## src/rtl/nios2_cordic_pkg.sv

```systemverilog
// Shared definitions for the Nios II CORDIC controller: register offsets,
// CTRL/STATUS bit positions and the sequencing FSM encoding.
package nios2_cordic_pkg;

  localparam logic [2:0] REG_ANGLE  = 3'd0;
  localparam logic [2:0] REG_CTRL   = 3'd1;
  localparam logic [2:0] REG_STATUS = 3'd2;
  localparam logic [2:0] REG_COS    = 3'd3;
  localparam logic [2:0] REG_SIN    = 3'd4;
  localparam logic [2:0] REG_ITER   = 3'd5;

  localparam int CTRL_GO     = 0;
  localparam int CTRL_IRQ_EN = 1;
  localparam int CTRL_AUTO   = 2;

  localparam int ST_BUSY = 0;
  localparam int ST_DONE = 1;
  localparam int ST_TMO  = 2;
  localparam int ST_OVR  = 3;

  typedef enum logic [1:0] {
    S_IDLE  = 2'd0,
    S_ISSUE = 2'd1,
    S_WAIT  = 2'd2
  } state_t;

endpackage

```

## src/rtl/nios2_cordic_ctrl_regs.sv

```systemverilog
// Avalon-MM decode, register file, sticky W1C status bits and the
// registered interrupt for the CORDIC controller.
module nios2_cordic_ctrl_regs
  import nios2_cordic_pkg::*;
#(
  parameter int DATA_W = 32
) (
  input  logic              clock,
  input  logic              reset_n,
  input  logic [2:0]        address,
  input  logic              chipselect,
  input  logic              write,
  input  logic [DATA_W-1:0] writedata,
  input  logic              read,
  output logic [DATA_W-1:0] readdata,
  input  logic              i_busy,
  input  logic              i_capture,
  input  logic              i_timeout,
  input  logic [DATA_W-1:0] i_cos,
  input  logic [DATA_W-1:0] i_sin,
  output logic              o_start,
  output logic [DATA_W-1:0] o_start_angle,
  output logic              o_irq
);

  logic [DATA_W-1:0] r_angle;
  logic [DATA_W-1:0] r_cos;
  logic [DATA_W-1:0] r_sin;
  logic [DATA_W-1:0] r_iter;
  logic              r_irq_en;
  logic              r_auto;
  logic              r_done;
  logic              r_tmo;
  logic              r_ovr;
  logic              r_irq;

  logic w_wr;
  logic w_wr_angle;
  logic w_wr_ctrl;
  logic w_wr_status;
  logic w_go;
  logic w_start_req;
  logic w_overrun;
  logic w_done_nxt;
  logic w_tmo_nxt;
  logic w_ovr_nxt;
  logic w_irq_en_nxt;

  assign w_wr        = chipselect & write;
  assign w_wr_angle  = w_wr & (address == REG_ANGLE);
  assign w_wr_ctrl   = w_wr & (address == REG_CTRL);
  assign w_wr_status = w_wr & (address == REG_STATUS);
  assign w_go        = w_wr_ctrl & writedata[CTRL_GO];
  assign w_start_req = w_go | (w_wr_angle & r_auto);

  // Any ANGLE write or GO while an operation is in flight is dropped and flagged.
  assign w_overrun     = i_busy & (w_wr_angle | w_go);
  assign o_start       = w_start_req & ~i_busy;
  assign o_start_angle = w_wr_angle ? writedata : r_angle;

  // Set wins over a simultaneous write-one-to-clear.
  assign w_done_nxt   = i_capture | (r_done & ~(w_wr_status & writedata[ST_DONE]));
  assign w_tmo_nxt    = i_timeout | (r_tmo  & ~(w_wr_status & writedata[ST_TMO]));
  assign w_ovr_nxt    = w_overrun | (r_ovr  & ~(w_wr_status & writedata[ST_OVR]));
  assign w_irq_en_nxt = w_wr_ctrl ? writedata[CTRL_IRQ_EN] : r_irq_en;

  always_ff @(posedge clock or negedge reset_n) begin
    if (!reset_n) begin
      r_angle  <= '0;
      r_cos    <= '0;
      r_sin    <= '0;
      r_iter   <= '0;
      r_irq_en <= 1'b0;
      r_auto   <= 1'b0;
      r_done   <= 1'b0;
      r_tmo    <= 1'b0;
      r_ovr    <= 1'b0;
      r_irq    <= 1'b0;
    end else begin
      if (w_wr_angle && !i_busy) r_angle <= writedata;
      if (w_wr_ctrl) begin
        r_irq_en <= writedata[CTRL_IRQ_EN];
        r_auto   <= writedata[CTRL_AUTO];
      end
      if (i_capture) begin
        r_cos  <= i_cos;
        r_sin  <= i_sin;
        r_iter <= r_iter + 1'b1;
      end
      r_done <= w_done_nxt;
      r_tmo  <= w_tmo_nxt;
      r_ovr  <= w_ovr_nxt;
      r_irq  <= w_irq_en_nxt & (w_done_nxt | w_tmo_nxt);
    end
  end

  assign o_irq = r_irq;

  always_comb begin
    readdata = '0;
    if (chipselect && read) begin
      case (address)
        REG_ANGLE:  readdata = r_angle;
        REG_CTRL:   readdata = DATA_W'({r_auto, r_irq_en, 1'b0});
        REG_STATUS: readdata = DATA_W'({r_ovr, r_tmo, r_done, i_busy});
        REG_COS:    readdata = r_cos;
        REG_SIN:    readdata = r_sin;
        REG_ITER:   readdata = r_iter;
        default:    readdata = '0;
      endcase
    end
  end

endmodule

```

## src/rtl/nios2_cordic_ctrl.sv

```systemverilog
// Avalon-MM controller that launches the iterative CORDIC core, waits for
// completion under a timeout and hands results to the register file.
module nios2_cordic_ctrl
  import nios2_cordic_pkg::*;
#(
  parameter int DATA_W  = 32,
  parameter int TIMEOUT = 1023,
  parameter int CNT_W   = 10
) (
  input  logic              clock,
  input  logic              reset_n,
  input  logic [2:0]        address,
  input  logic              chipselect,
  input  logic              write,
  input  logic [DATA_W-1:0] writedata,
  input  logic              read,
  output logic [DATA_W-1:0] readdata,
  output logic              irq,
  output logic              core_start,
  output logic [DATA_W-1:0] core_angle,
  input  logic              core_done,
  input  logic [DATA_W-1:0] core_cos,
  input  logic [DATA_W-1:0] core_sin
);

  state_t            r_state;
  logic [CNT_W-1:0]  r_cnt;
  logic              r_core_start;
  logic [DATA_W-1:0] r_core_angle;

  logic              w_busy;
  logic              w_start;
  logic              w_capture;
  logic              w_timeout;
  logic [DATA_W-1:0] w_start_angle;

  assign w_busy    = (r_state != S_IDLE);
  assign w_capture = (r_state == S_WAIT) & core_done;
  // Completion on the final WAIT cycle takes priority over the timeout.
  assign w_timeout = (r_state == S_WAIT) & ~core_done & (r_cnt == CNT_W'(TIMEOUT - 1));

  nios2_cordic_ctrl_regs #(
    .DATA_W(DATA_W)
  ) u_regs (
    .clock         (clock),
    .reset_n       (reset_n),
    .address       (address),
    .chipselect    (chipselect),
    .write         (write),
    .writedata     (writedata),
    .read          (read),
    .readdata      (readdata),
    .i_busy        (w_busy),
    .i_capture     (w_capture),
    .i_timeout     (w_timeout),
    .i_cos         (core_cos),
    .i_sin         (core_sin),
    .o_start       (w_start),
    .o_start_angle (w_start_angle),
    .o_irq         (irq)
  );

  always_ff @(posedge clock or negedge reset_n) begin
    if (!reset_n) begin
      r_state      <= S_IDLE;
      r_cnt        <= '0;
      r_core_start <= 1'b0;
      r_core_angle <= '0;
    end else begin
      r_core_start <= 1'b0;
      case (r_state)
        S_IDLE: begin
          if (w_start) begin
            r_core_angle <= w_start_angle;
            r_core_start <= 1'b1;
            r_state      <= S_ISSUE;
          end
        end
        S_ISSUE: begin
          r_cnt   <= '0;
          r_state <= S_WAIT;
        end
        S_WAIT: begin
          if (w_capture || w_timeout) r_state <= S_IDLE;
          else                        r_cnt   <= r_cnt + 1'b1;
        end
        default: r_state <= S_IDLE;
      endcase
    end
  end

  assign core_start = r_core_start;
  assign core_angle = r_core_angle;

endmodule
```

## config.mk

```make
export PLATFORM = ihp-sg13g2
export DESIGN_NAME = nios2_cordic_ctrl
export DESIGN_NICKNAME = d
export VERILOG_FILES = /design/src/rtl/nios2_cordic_pkg.sv /design/src/rtl/nios2_cordic_ctrl_regs.sv /design/src/rtl/nios2_cordic_ctrl.sv
export SDC_FILE = /design/constraint.sdc
export NUM_CORES = 1
export LEC_CHECK = 0
export ABC_AREA = 1
export BUFFER_PORTS_ARGS = -buffer_cell sg13g2_buf_2
export CORE_ASPECT_RATIO = 1.1
export CORE_MARGIN = 20
export CORE_UTILIZATION = 50
export CTS_CLUSTER_DIAMETER = 60
export DETAILED_ROUTE_END_ITERATION = 6
export GPL_TIMING_DRIVEN = 0
export HOLD_SLACK_MARGIN = 0.03
export PLACE_DENSITY_LB_ADDON = 0.1
export REMOVE_ABC_BUFFERS = 1
export SLEW_MARGIN = 20
export SYNTH_ARGS = -nofsm -noshare
export SYNTH_HDL_FRONTEND = slang
export SYNTH_HIERARCHICAL = 1
export SYNTH_SLANG_ARGS = --single-unit
```

## constraint.sdc

```tcl
create_clock -name clock -period 2.1 [get_ports clock]
set_input_delay 0 -clock clock [delete_from_list [all_inputs] [get_ports clock]]
set_output_delay 0 -clock clock [all_outputs]
set_load 0.005 [all_outputs]
```

# After elaboration in Yosys (flattened, before gate mapping)
# Index checks and enable logic that the tools add are counted.
# totals
output_inout_bits	66
reg_bits	179
# classes
eq_ne	11
add_sub_neg	2
n_reduce_logical	11
n_bitwise	29
n_mux	11
# op_table
cell	n
$pmux 32 s6	1
$mux 32	2
$add 32x1->32 const B	1
$pmux 10 s2	1
$and 1x1->1	18
$add 10x1->10 const B	1
$eq 10x10->1 const B	1
$mux 10	1
$eq 3x2->1 const B	2
$eq 3x3->1 const B	2
$or 1x1->1	6
$pmux 2 s3	1
$reduce_and 2->1	3
$not 1->1	5
$mux 2	2
$ne 2x1->1 const B	2
$reduce_bool 2->1	2
$eq 3x1->1 const B	1
$logic_not 3->1	1
$mux 1	3
$eq 2x1->1 const B	1
$eq 2x2->1 const B	1
$logic_and 1x1->1	2
$logic_not 2->1	1
3 further kinds	3

# Depth between registers and ports, before layout
# Gate-level depths: netlist (run 1).
# logic_depth
ltp_word	8
mapped_depth	17

# By module
# The synthesis (run 1) kept the hierarchy.
# by_module_without_submodules
mod	seq_area_each_um2	area_per_inst_um2	cells_each	instances
nios2_cordic_ctrl_regs	6564.5	11649.8	647	1
nios2_cordic_ctrl	2204.5	3668.7	182	1

# Worst setup path before layout (run 1)
# OpenSTA, ideal clock, no wires.
# synth_timing
kind	register -> register
startpoint	register r_state[1]
endpoint	register u_regs.r_iter[30]
synth_period_minus_slack_ns	2.093
stages_incl_launch_ff	17
path_slack_ns	0.007
n_path_buf	2
arrival_time_ns	1.974
path_cell_list	dfrbpq_1 -> inv_4 -> nor2_2 -> inv_2 -> nor2_1 -> buf_8 -> nand2_2 -> nor2b_2 -> buf_8 -> nand4_1 -> nor3_2 -> nand4_1 -> nor3_2 -> nand4_1 -> nor3_2 -> nand4_1 -> nand2_1
# synth_between
elab_chain_cells	2
# synth_lines
item	line	text
from (decl)	nios2_cordic_ctrl.sv:26	state_t r_state;
from (signal assigned)	nios2_cordic_ctrl.sv:65	r_state <= S_IDLE;
from (signal assigned)	nios2_cordic_ctrl.sv:76	r_state <= S_ISSUE;
from (signal assigned)	nios2_cordic_ctrl.sv:81	r_state <= S_WAIT;
$eq 2x2->1	nios2_cordic_ctrl.sv:38	assign w_capture = (r_state == S_WAIT) & core_done;
$and 1x1->1	nios2_cordic_ctrl.sv:38	
via w_capture	nios2_cordic_ctrl.sv:33	logic w_capture;
to (signal assigned)	nios2_cordic_ctrl_regs.sv:88	r_iter <= r_iter + 1'b1;
to (decl)	nios2_cordic_ctrl_regs.sv:29	logic [DATA_W-1:0] r_iter;
# The timed path passes the listed nets, and every way through them passes these cells.
# A chain may end at the register's enable or synchronous reset.

# Worst setup path after layout (run 1)
# layout_timing
startpoint	register r_state[0]
endpoint	register u_regs.r_iter[30]
# The elaborated chain is that of the path after synthesis.

==> results of run 1 <==
-- placed cells by master (no fill, tap or decap), types with 7 or more instances in the layout --
cell / count
nor2b_1: 12
a21oi_1: 78
nand2_1: 81
buf_8: 34
nand2_2: 18
nor2_2: 7
buf_2: 176
mux2_1: 94
buf_16: 16
inv_1: 87
nand3_1: 18
buf_1: 157
nor2_1: 59
xnor2_1: 11
dfrbpq_1: 178
dlygate4sd3_1: 102
o21ai_1: 41
nand4_1: 13
a22oi_1: 60
xor2_1: 10
-- power breakdown --
group	internal (uW)	total, uW	switching (uW)
sequential	5840	6180	342
clock	2280	3400	1120
combinational	755	1230	479
-- worst max-delay path: cells and delay by family, from the launching register on --
family / cells / cell delay, ps
simple gates: 13 / 1360
flops: 1 / 200
buf+inv: 4 / 360
-- layout make-up --
type	instances	share of cell area (%)
clock buffers	49	7.18
clock inverters	13	0.338
inverters	76	2.03
multi-input cells	528	27.5
flip-flops and latches	179	41.8
repair buffers	436	21.1
-- worst paths after layout --
path | to | slack (ps) | depth (start not counted)
setup / recovery | u_regs/r_iter[30]$_DFFE_PN0P_ | 60 | 17
setup reg to reg | u_regs/r_iter[30]$_DFFE_PN0P_ | 60 | 17
hold reg to reg | u_regs/r_iter[31]$_DFFE_PN0P_ | 290 | 1
max in group asynchronous | u_regs/r_angle[31]$_DFFE_PN0P_ | 1340 | 5
hold / removal | u_regs/r_tmo$_DFF_PN0_ | 50 | 7
min in group asynchronous | u_regs/r_iter[2]$_DFFE_PN0P_ | 200 | 3
-- cell usage after synthesis --
cell	n	share of area [%]
nand3_1	18	1.1
nand2_2	18	1.3
nand4_1	13	0.92
inv_2	1	0.047
a22oi_1	60	4.2
nand2b_1	6	0.36
inv_4	1	0.071
xnor2_1	11	1.0
nor2_1	61	2.9
buf_1	40	1.9
nor3_2	5	0.53
nand3b_1	1	0.083
nor2_2	5	0.36
a221oi_1	4	0.38
nand2_1	81	3.8
nor3_1	7	0.41
nor2b_1	12	0.71
xor2_1	10	0.95
buf_8	3	0.46
nor4_1	2	0.14
mux2_1	94	11
nor2b_2	1	0.083
buf_2	3	0.18
a21oi_1	78	4.6
inv_1	74	2.6
o21ai_1	41	2.4
dfrbpq_1	179	57
-- through the flow --
step / hold slack, ps / utilization, % / instance area [um2] / setup WS [ps]
after floorplan: 97.0 / - / 14900 / -2140
after global placement: 165 / 55.7 / 16500 / -3960
after detailed placement: 167 / 58.1 / 17200 / -1140
after CTS: 33.0 / 70.8 / 21000 / -43.2
after global routing: 67.6 / 70.8 / 21000 / -79.9
final: 49.1 / 70.8 / 21000 / 57.3
-- state kept, by name, indices dropped and copies added, names as in the netlist --
name,flops
u_regs/r_tmo,1
u_regs/r_sin,32
r_cnt,10
u_regs/r_ovr,1
u_regs/r_angle,32
core_angle,32
u_regs/r_done,1
u_regs/r_irq_en,1
core_start,1
u_regs/r_cos,32
u_regs/r_auto,1
r_state,2
u_regs/o_irq,1
u_regs/r_iter,32
-- kinds of logic after synthesis --
family / after synthesis
simple gates: 230
xor+xnor: 21
buf+inv: 122
flops: 179
mux: 94
compound gates: 183
-- per-layer routing --
| layer | global-route usage, % | part of all wire, % |
|---|---|---|
| Metal5 | 0 | 0 |
| Metal4 | 0 | 2.3 |
| Metal3 | 17.9 | 46 |
| Metal2 | 27.0 | 52 |
-- what timing repair did --
action,CTS,global route
gates resized for setup,16,5
endpoints found under the hold margin,137,0
endpoints found under the setup margin,24,24
setup buffers,56,17
pin swaps,11,15
hold buffers,102,0
==> flow_metrics.py, run 1 <==
metrics = {
    "power_and_ir_drop": {
        "leakage_uw": 0.713,
        "power_density_mw_per_mm2": 516,
        "ir_worst_vdd_mv": 9.60,
        "finalPower_uw": 10800,
    },
    "detailed_routing": {
        "vias_per_cell": 6.02,
        "wirelength_mm": 38.7,
        "wl_metal2_mm": 20.1,
        "wl_metal3_mm": 17.7,
        "wire_per_inst_um": 30.2,
        "dr.pass1.iters": 4,
        "ant_nets": 0,
        "drc": 0,
        "drt-initial-drc-count": 381,
        "wl_metal4_um": 874,
        "via_count": 7711,
    },
    "critical_path": {
        "cp.required_ps": 2360,
        "end_kind": "flop",
        "cp-start-kind": "flop",
        "cp.arrival_ps": 2300,
        "cp_slowest_cell": "dfrbpq_1",
        "critPathKind": "reg2reg",
        "critPathLaunch": "r_state[0]$_DFFE_PN0P_",
        "crit_chain": "nor2_2 > inv_4 > nor2_2 > buf_8 > nand2_2 > nor2b_2 > nand3_1 > nor3_2 > nand4_1 > buf_2 > nor3_2 > nand4_1 > buf_2 > nor3_2 > nand4_1 > nand2_1 > nand2_1",
        "path_max_fanout": 4,
        "cpPeakStageDelay_ps": 200,
        "regToRegStartpoint": "r_state[0]$_DFFE_PN0P_",
    },
    "global_routing": {
        "grt_overflow": 0,
        "grt_antenna_before_repair": 0,
        "grt_pass1_wl_mm": 57.8,
        "grt_pass1_vias": 8037,
        "grt_usage_pct": 11.0,
        "grt_max_degree": 17,
    },
    "timing": {
        "fin_tns_setup_ps": 0,
        "setup_viol": 0,
        "final.min_clock_period_ps": 2040,
        "period_share_pct": 97.3,
        "drv_fanout": 1,
        "slew_viol_final": 0,
        "hold_viol_final": 0,
        "fmax_mhz": 490,
        "slew_headroom_pct": 87.5,
        "worst_pin_slew_ps": 314,
        "rsz0062_at_grt": "true",
        "finClkSkew_ps": 6.21,
    },
    "die": {
        "fp.dieH_um": 224,
        "die_w_um": 207,
        "taps": 0,
        "floorplan.initialDensity_pct": 51.8,
        "io_pins": 171,
        "rows": 47,
        "core_mm2": 0.0296,
        "die_area_mm2": 0.0463,
    },
    "worst_hold_path": {
        "hp-class": "in2reg",
        "worstHoldStart": "core_done",
    },
    "logic_synthesis": {
        "synth_compound_area_share_pct": 11.7,
        "synth-seq-cells": 179,
        "syn_inst": 829,
        "synth_area_mm2": 0.0153,
        "synthSimpleGateAreaFrac_pct": 12.7,
        "yosys_warnings": 4,
        "synth.area.mux_share_pct": 11.1,
        "ys_types": 27,
        "syn_area_per_cell_um2": 18.5,
        "synth_comb_area_leader": "simple AND/OR/NAND/NOR gates",
        "synth_seq_area_share_pct": 57.2,
        "synth-xor-area-share_pct": 1.99,
    },
    "final_layout": {
        "drive_gt1_share_pct": 20.5,
        "seqCellArea_mm2": 0.00877,
        "multi_input_area_mm2": 0.00577,
        "fillCellCount": 1306,
        "area_growth_pct": 36.8,
        "antennaDiodeCount": 0,
        "fin_cells": 1281,
        "nNetsFinal": 1375,
    },
    "clocking": {
        "cts_buffers": 49,
        "clk_pin_slew_ps": 30,
        "cts-root-buf": "buf_8",
        "cts_htree_levels": 5,
        "cts.sinks": 179,
        "cts_tree": "done",
        "clockBufferDepth": 3,
        "clk_latency_ps": 380,
    },
    "place": {
        "gp_congestion": 0.537,
        "post-dp-hpwl_mm": 27.4,
        "dp.cells": 1052,
        "io_buffer_count": 170,
    },
    "flow_run": {
        "drv_cap": 0,
    },
    "outcome": {
        "status": "finished with violations",
        "violations": "max-fanout violations",
    },
}
No activity file was read; power rests on OpenSTA's default activity.
==> run 2, diff against run 1 <==
CORE_UTILIZATION = 60   (was 50)
clock period = 2.5 ns   (was 2.1 ns; I/O delays follow)
==> flow_metrics.py, run 2 (synthesized netlist as in run 1, its figures left out) <==
metrics = {
    "final_layout": {
        "area_growth_pct": 34.9,
        "antennaDiodeCount": 0,
        "drive_gt1_share_pct": 21.0,
        "final_cell_mix": "dfrbpq_1 (179), buf_2 (174), buf_1 (114)",
        "utilization_pct": 83.6,
        "mostFrequentLayoutCell": "dfrbpq_1",
        "nNetsFinal": 1332,
    },
    "timing": {
        "fmax_mhz": 423,
        "worst_pin_slew_ps": 318,
        "drv_fanout": 1,
        "period_share_pct": 94.7,
        "setup_viol": 0,
        "final.min_clock_period_ps": 2370,
        "slew_headroom_pct": 87.3,
        "layout_setup_ws_ps": 134,
        "slew_viol_final": 0,
        "finClkSkew_ps": 5.83,
        "hold_viol_final": 0,
    },
    "clocking": {
        "cts-root-buf": "buf_8",
        "clockBufferDepth": 3,
        "cts_buffers": 49,
        "cts_tree": "done",
        "cts.sinks": 179,
        "clk_latency_ps": 370,
        "cts_htree_levels": 5,
        "clk_pin_slew_ps": 30,
    },
    "detailed_routing": {
        "wire_per_inst_um": 31.8,
        "ant_nets": 0,
        "via_count": 7911,
        "wirelength_mm": 39.3,
        "wl_metal3_mm": 16.9,
        "vias_per_cell": 6.39,
        "drc": 0,
        "wl_metal4_mm": 2.08,
        "drt-initial-drc-count": 514,
        "wl_metal2_mm": 20.3,
        "dr.pass1.iters": 5,
    },
    "place": {
        "post-dp-hpwl_mm": 27.9,
        "pre_cts_slack_ps": -772,
        "io_buffer_count": 170,
        "gp_congestion": 0.528,
    },
    "critical_path": {
        "worstReg2RegEnd": "u_regs/r_iter[25]$_DFFE_PN0P_",
        "end_kind": "flop",
        "critPathKind": "in2reg",
        "rrSetupSlack_ps": 180,
        "path_max_fanout": 8,
        "cp.arrival_ps": 2620,
        "regToRegStartpoint": "r_state[1]$_DFFE_PN0P_",
        "cp-start-kind": "primary input",
        "worstRegToRegCells": 19,
        "cp.required_ps": 2750,
    },
    "die": {
        "fp.dieH_um": 208,
        "die_w_um": 192,
        "floorplan.initialDensity_pct": 61.9,
        "taps": 0,
        "io_pins": 171,
        "core_mm2": 0.0247,
        "rows": 43,
        "die_area_mm2": 0.0399,
    },
    "global_routing": {
        "grtUsagemetal4_pct": 1.47,
        "metal3_usage_pct": 19.6,
        "busiest_layer": "Metal2",
        "grt_overflow": 0,
        "grt_usage_pct": 13.0,
        "grt_antenna_before_repair": 0,
        "grt_max_degree": 17,
        "grt_pass1_vias": 8120,
        "grt_pass1_wl_mm": 58.6,
        "use_metal2_pct": 32.6,
    },
    "power_and_ir_drop": {
        "power_density_mw_per_mm2": 442,
        "leakage_uw": 0.452,
        "ir_worst_vdd_mv": 4.66,
    },
    "outcome": {
        "status": "finished with violations",
        "violations": "max-fanout violations",
    },
    "worst_hold_path": {
        "hp-class": "in2async",
    },
    "flow_run": {
        "drv_cap": 0,
    },
}
[run 2: per-stage QoR]
step           power (uW)  hold WS (ps)  area, um2  std cells  TNS [ps]
2_1_floorplan        5680          97.0      14900        783   -103380
3_3_place_gp         6080           169      16500        953   -313000
3_5_place_dp         6140           184      17200       1056     -7360
4_1_cts              9090          37.6      20600       1233         0
5_1_grt              9410          40.5      20700       1238     -5.00
6_report             9140          58.7      20700       1238         0
[run 2: final cells by class]
type	instances	area (um2)
multi-input cells	528	5760
clock buffers	49	1500
fillers	811	4060
inverters	76	425
repair buffers	393	4140
flip-flops and latches	179	8770
clock inverters	13	70.8
[run 2: worst max-delay path: stages]
cell,delay (ps)
dlygate4sd3_1,350
buf_2,70
nand2_1,90
nor2_1,80
buf_1,230
buf_1,200
buf_1,180
buf_1,220
nand2_1,90
a21oi_1,90
nand2_1,80
buf_1,240
buf_2,240
buf_1,250
mux2_1,210
[run 2: what timing repair did]
action / 4_1_cts / 5_1_grt
hold endpoints to repair: 137 / 0
hold buffers: 102 / 0
endpoints found under the setup margin: 18 / 26
setup buffers: 13 / 5
resized for setup: 7 / 9
pin swaps: 7 / 5
[run 2: worst max path at each step]
| stage | depth (start not counted) | slack (ps) | end | start |
|---|---|---|---|---|
| 3_3_place_gp | 14 | -3200 | u_regs/r_iter[30]$_DFFE_PN0P_ | r_state[1]$_DFFE_PN0P_ |
| 3_5_place_dp | 17 | -770 | u_regs/r_iter[30]$_DFFE_PN0P_ | r_state[1]$_DFFE_PN0P_ |
| 5_1_grt | 15 | -5 | core_angle[29]$_DFFE_PN0P_ | write |
| 4_1_cts | 19 | 40 | u_regs/r_iter[30]$_DFFE_PN0P_ | r_state[1]$_DFFE_PN0P_ |
| 6_report | 15 | 130 | core_angle[29]$_DFFE_PN0P_ | write |
| 2_1_floorplan | 14 | -1740 | u_regs/r_iter[30]$_DFFE_PN0P_ | r_state[1]$_DFFE_PN0P_ |
[run 2: per-layer routing]
metal   share of wire [%]  up-vias
Metal1                  -     3800
Metal2                 52     3780
Metal3                 43      322
Metal4                5.3        9
Metal5               0.19        -
[run 2: report_power, final]
| part | internal (uW) | switching (uW) |
|---|---|---|
| combinational | 626 | 428 |
| sequential | 4910 | 311 |
| clock | 1910 | 957 |
==> run 3, diff against run 2 <==
CORE_UTILIZATION = 61   (was 60)
CTS_BUF_LIST = sg13g2_buf_4 sg13g2_buf_8   (was not set)
==> flow_metrics.py, run 3 (synthesized netlist as in run 1, its figures left out) <==
metrics = {
    "timing": {
        "drv_fanout": 1,
        "worst_pin_slew_ps": 371,
        "holdWs_ps": 80.3,
        "setup_viol": 0,
        "fin_tns_setup_ps": 0,
        "slew_viol_final": 0,
        "finClkSkew_ps": 6.29,
        "fmax_mhz": 422,
        "layout_setup_ws_ps": 130,
        "period_share_pct": 94.8,
        "rsz0062_at_grt": "false",
        "final.min_clock_period_ps": 2370,
        "slew_headroom_pct": 85.2,
        "hold_viol_final": 0,
    },
    "clocking": {
        "cts_tree": "done",
        "cts_htree_levels": 5,
        "clk_pin_slew_ps": 30,
        "cts-root-buf": "buf_8",
        "cts_buffers": 49,
        "clockBufferDepth": 3,
        "cts.sinks": 179,
        "clk_latency_ps": 310,
    },
    "place": {
        "dp.cells": 1053,
        "io_buffer_count": 170,
        "gp_congestion": 0.574,
        "pre_cts_slack_ps": -850,
        "post-dp-hpwl_mm": 28.3,
    },
    "global_routing": {
        "grt_antenna_before_repair": 0,
        "grt_pass1_wl_mm": 60.5,
        "grt_usage_pct": 13.6,
        "grt_max_degree": 17,
        "grt_overflow": 0,
        "grt_pass1_vias": 8059,
    },
    "power_and_ir_drop": {
        "leakage_uw": 0.456,
        "power_density_mw_per_mm2": 425,
        "ir_worst_vdd_mv": 4.34,
    },
    "die": {
        "die_area_mm2": 0.0394,
        "floorplan.initialDensity_pct": 62.5,
        "core_mm2": 0.0245,
        "taps": 0,
        "fp.dieH_um": 206,
        "io_pins": 171,
        "die_w_um": 191,
        "rows": 43,
    },
    "final_layout": {
        "drive_gt1_share_pct": 20.9,
        "area_growth_pct": 32.0,
        "fin_cells": 1232,
        "final_cell_mix": "dfrbpq_1 (179), buf_2 (173), buf_1 (114)",
        "mostFrequentLayoutCell": "dfrbpq_1",
        "seqCellArea_mm2": 0.00877,
        "fillCellCount": 817,
        "nNetsFinal": 1326,
        "antennaDiodeCount": 0,
        "utilization_pct": 82.6,
        "multi_input_area_mm2": 0.00575,
    },
    "critical_path": {
        "path_buf_inv": 5,
        "path_max_fanout": 8,
        "cp.required_ps": 2690,
        "cp_slowest_cell": "dfrbpq_1",
        "critPathKind": "reg2reg",
        "cp-start-kind": "flop",
        "crit_chain": "inv_4 > nor2_2 > inv_4 > nor2_2 > buf_8 > buf_8 > buf_8 > nand2_2 > nor2b_2 > nand3_1 > nor3_2 > nand4_1 > nor3_2 > nand4_1 > nor3_2 > nand4_1 > nand2_1 > nand2_1",
        "cpPeakStageDelay_ps": 210,
        "end_kind": "flop",
        "cpLargestDelayFamily": "simple AND/OR/NAND/NOR gates",
        "cp.arrival_ps": 2560,
    },
    "detailed_routing": {
        "drc": 0,
        "wirelength_mm": 40.4,
        "ant_nets": 0,
        "wire_per_inst_um": 32.8,
        "dr.pass1.iters": 5,
        "drt-initial-drc-count": 520,
        "vias_per_cell": 6.42,
        "via_count": 7910,
    },
    "outcome": {
        "violations": "max-fanout violations",
        "status": "finished with violations",
    },
    "worst_hold_path": {
        "hp-class": "in2reg",
    },
    "flow_run": {
        "drv_cap": 0,
    },
}
==> run 3: cell count changes in the layout (fill, tap and decap cells not counted) <==
cell           previous run  this run
buf_2                   174       173
buf_16                   16         0
nor2b_1                  11        12
dlygate4sd3_1           102        97
nor2b_2                   2         1
buf_8                    36        52
==> run 3: timing repair <==
item,4_1_cts,5_1_grt
endpoints found under the setup margin,16,21
setup buffers,12,8
pin swaps,8,11
gates cloned,0,0
hold endpoints to repair,134,0
resized for setup,6,8
hold buffers,97,0
==> run 3: routing by layer <==
| layer | wire length (um) | vias to the layer above | GRT usage, % | share of wire [%] |
|---|---|---|---|---|
| Metal2 | 21000 | 3824 | 35.2 | 52 |
| Metal4 | 2130 | 2 | 0.884 | 5.3 |
| Metal3 | 17200 | 296 | 20.3 | 43 |
| Metal5 | 10 | - | 0 | 0.025 |
| Metal1 | - | 3788 | - | - |
==> run 3: layout make-up <==
class	instances	share of cell area, %
Clock buffer	49	5.71
Clock inverter	13	0.350
Inverter	76	2.10
Multi-Input combinational cell	528	28.4
Sequential cell	179	43.4
Timing Repair Buffer	387	20.0
==> run 3: power by group <==
part           internal (uW)  total [uW]  switching [uW]
clock                   1450        2320             872
combinational            617        1060             441
sequential              4910        5210             305
==> run 3: stage by stage <==
stage          power [uW]  area, um2
6_report             8590      20200
5_1_grt              8830      20200
2_1_floorplan        5680      14900
4_1_cts              8520      20100
3_3_place_gp         6080      16500
3_5_place_dp         6140      17200
==> run 3: worst register-to-register path, stage by stage (launching register included) <==
cell and delay [ps]:
dfrbpq_1 210, inv_4 40, nor2_2 90, inv_4 70
nor2_2 100, buf_8 120, buf_8 90, buf_8 90
nand2_2 70, nor2b_2 130, nand3_1 150, nor3_2 160
nand4_1 170, nor3_2 140, nand4_1 190, nor3_2 140
nand4_1 180, nand2_1 60, nand2_1 50
==> run 3: final timing paths <==
check,start,endpoint,slack [ps],cells past startpoint
hold / removal,write,u_regs/r_auto$_DFFE_PN0P_,80,5
hold reg to reg,u_regs/r_iter[31]$_DFFE_PN0P_,u_regs/r_iter[31]$_DFFE_PN0P_,290,1
max in group asynchronous,reset_n,core_angle[29]$_DFFE_PN0P_,1620,5
setup reg to reg,r_state[1]$_DFFE_PN0P_,u_regs/r_iter[30]$_DFFE_PN0P_,130,18
setup / recovery,r_state[1]$_DFFE_PN0P_,u_regs/r_iter[30]$_DFFE_PN0P_,130,18
min in group asynchronous,reset_n,u_regs/r_iter[28]$_DFFE_PN0P_,280,3
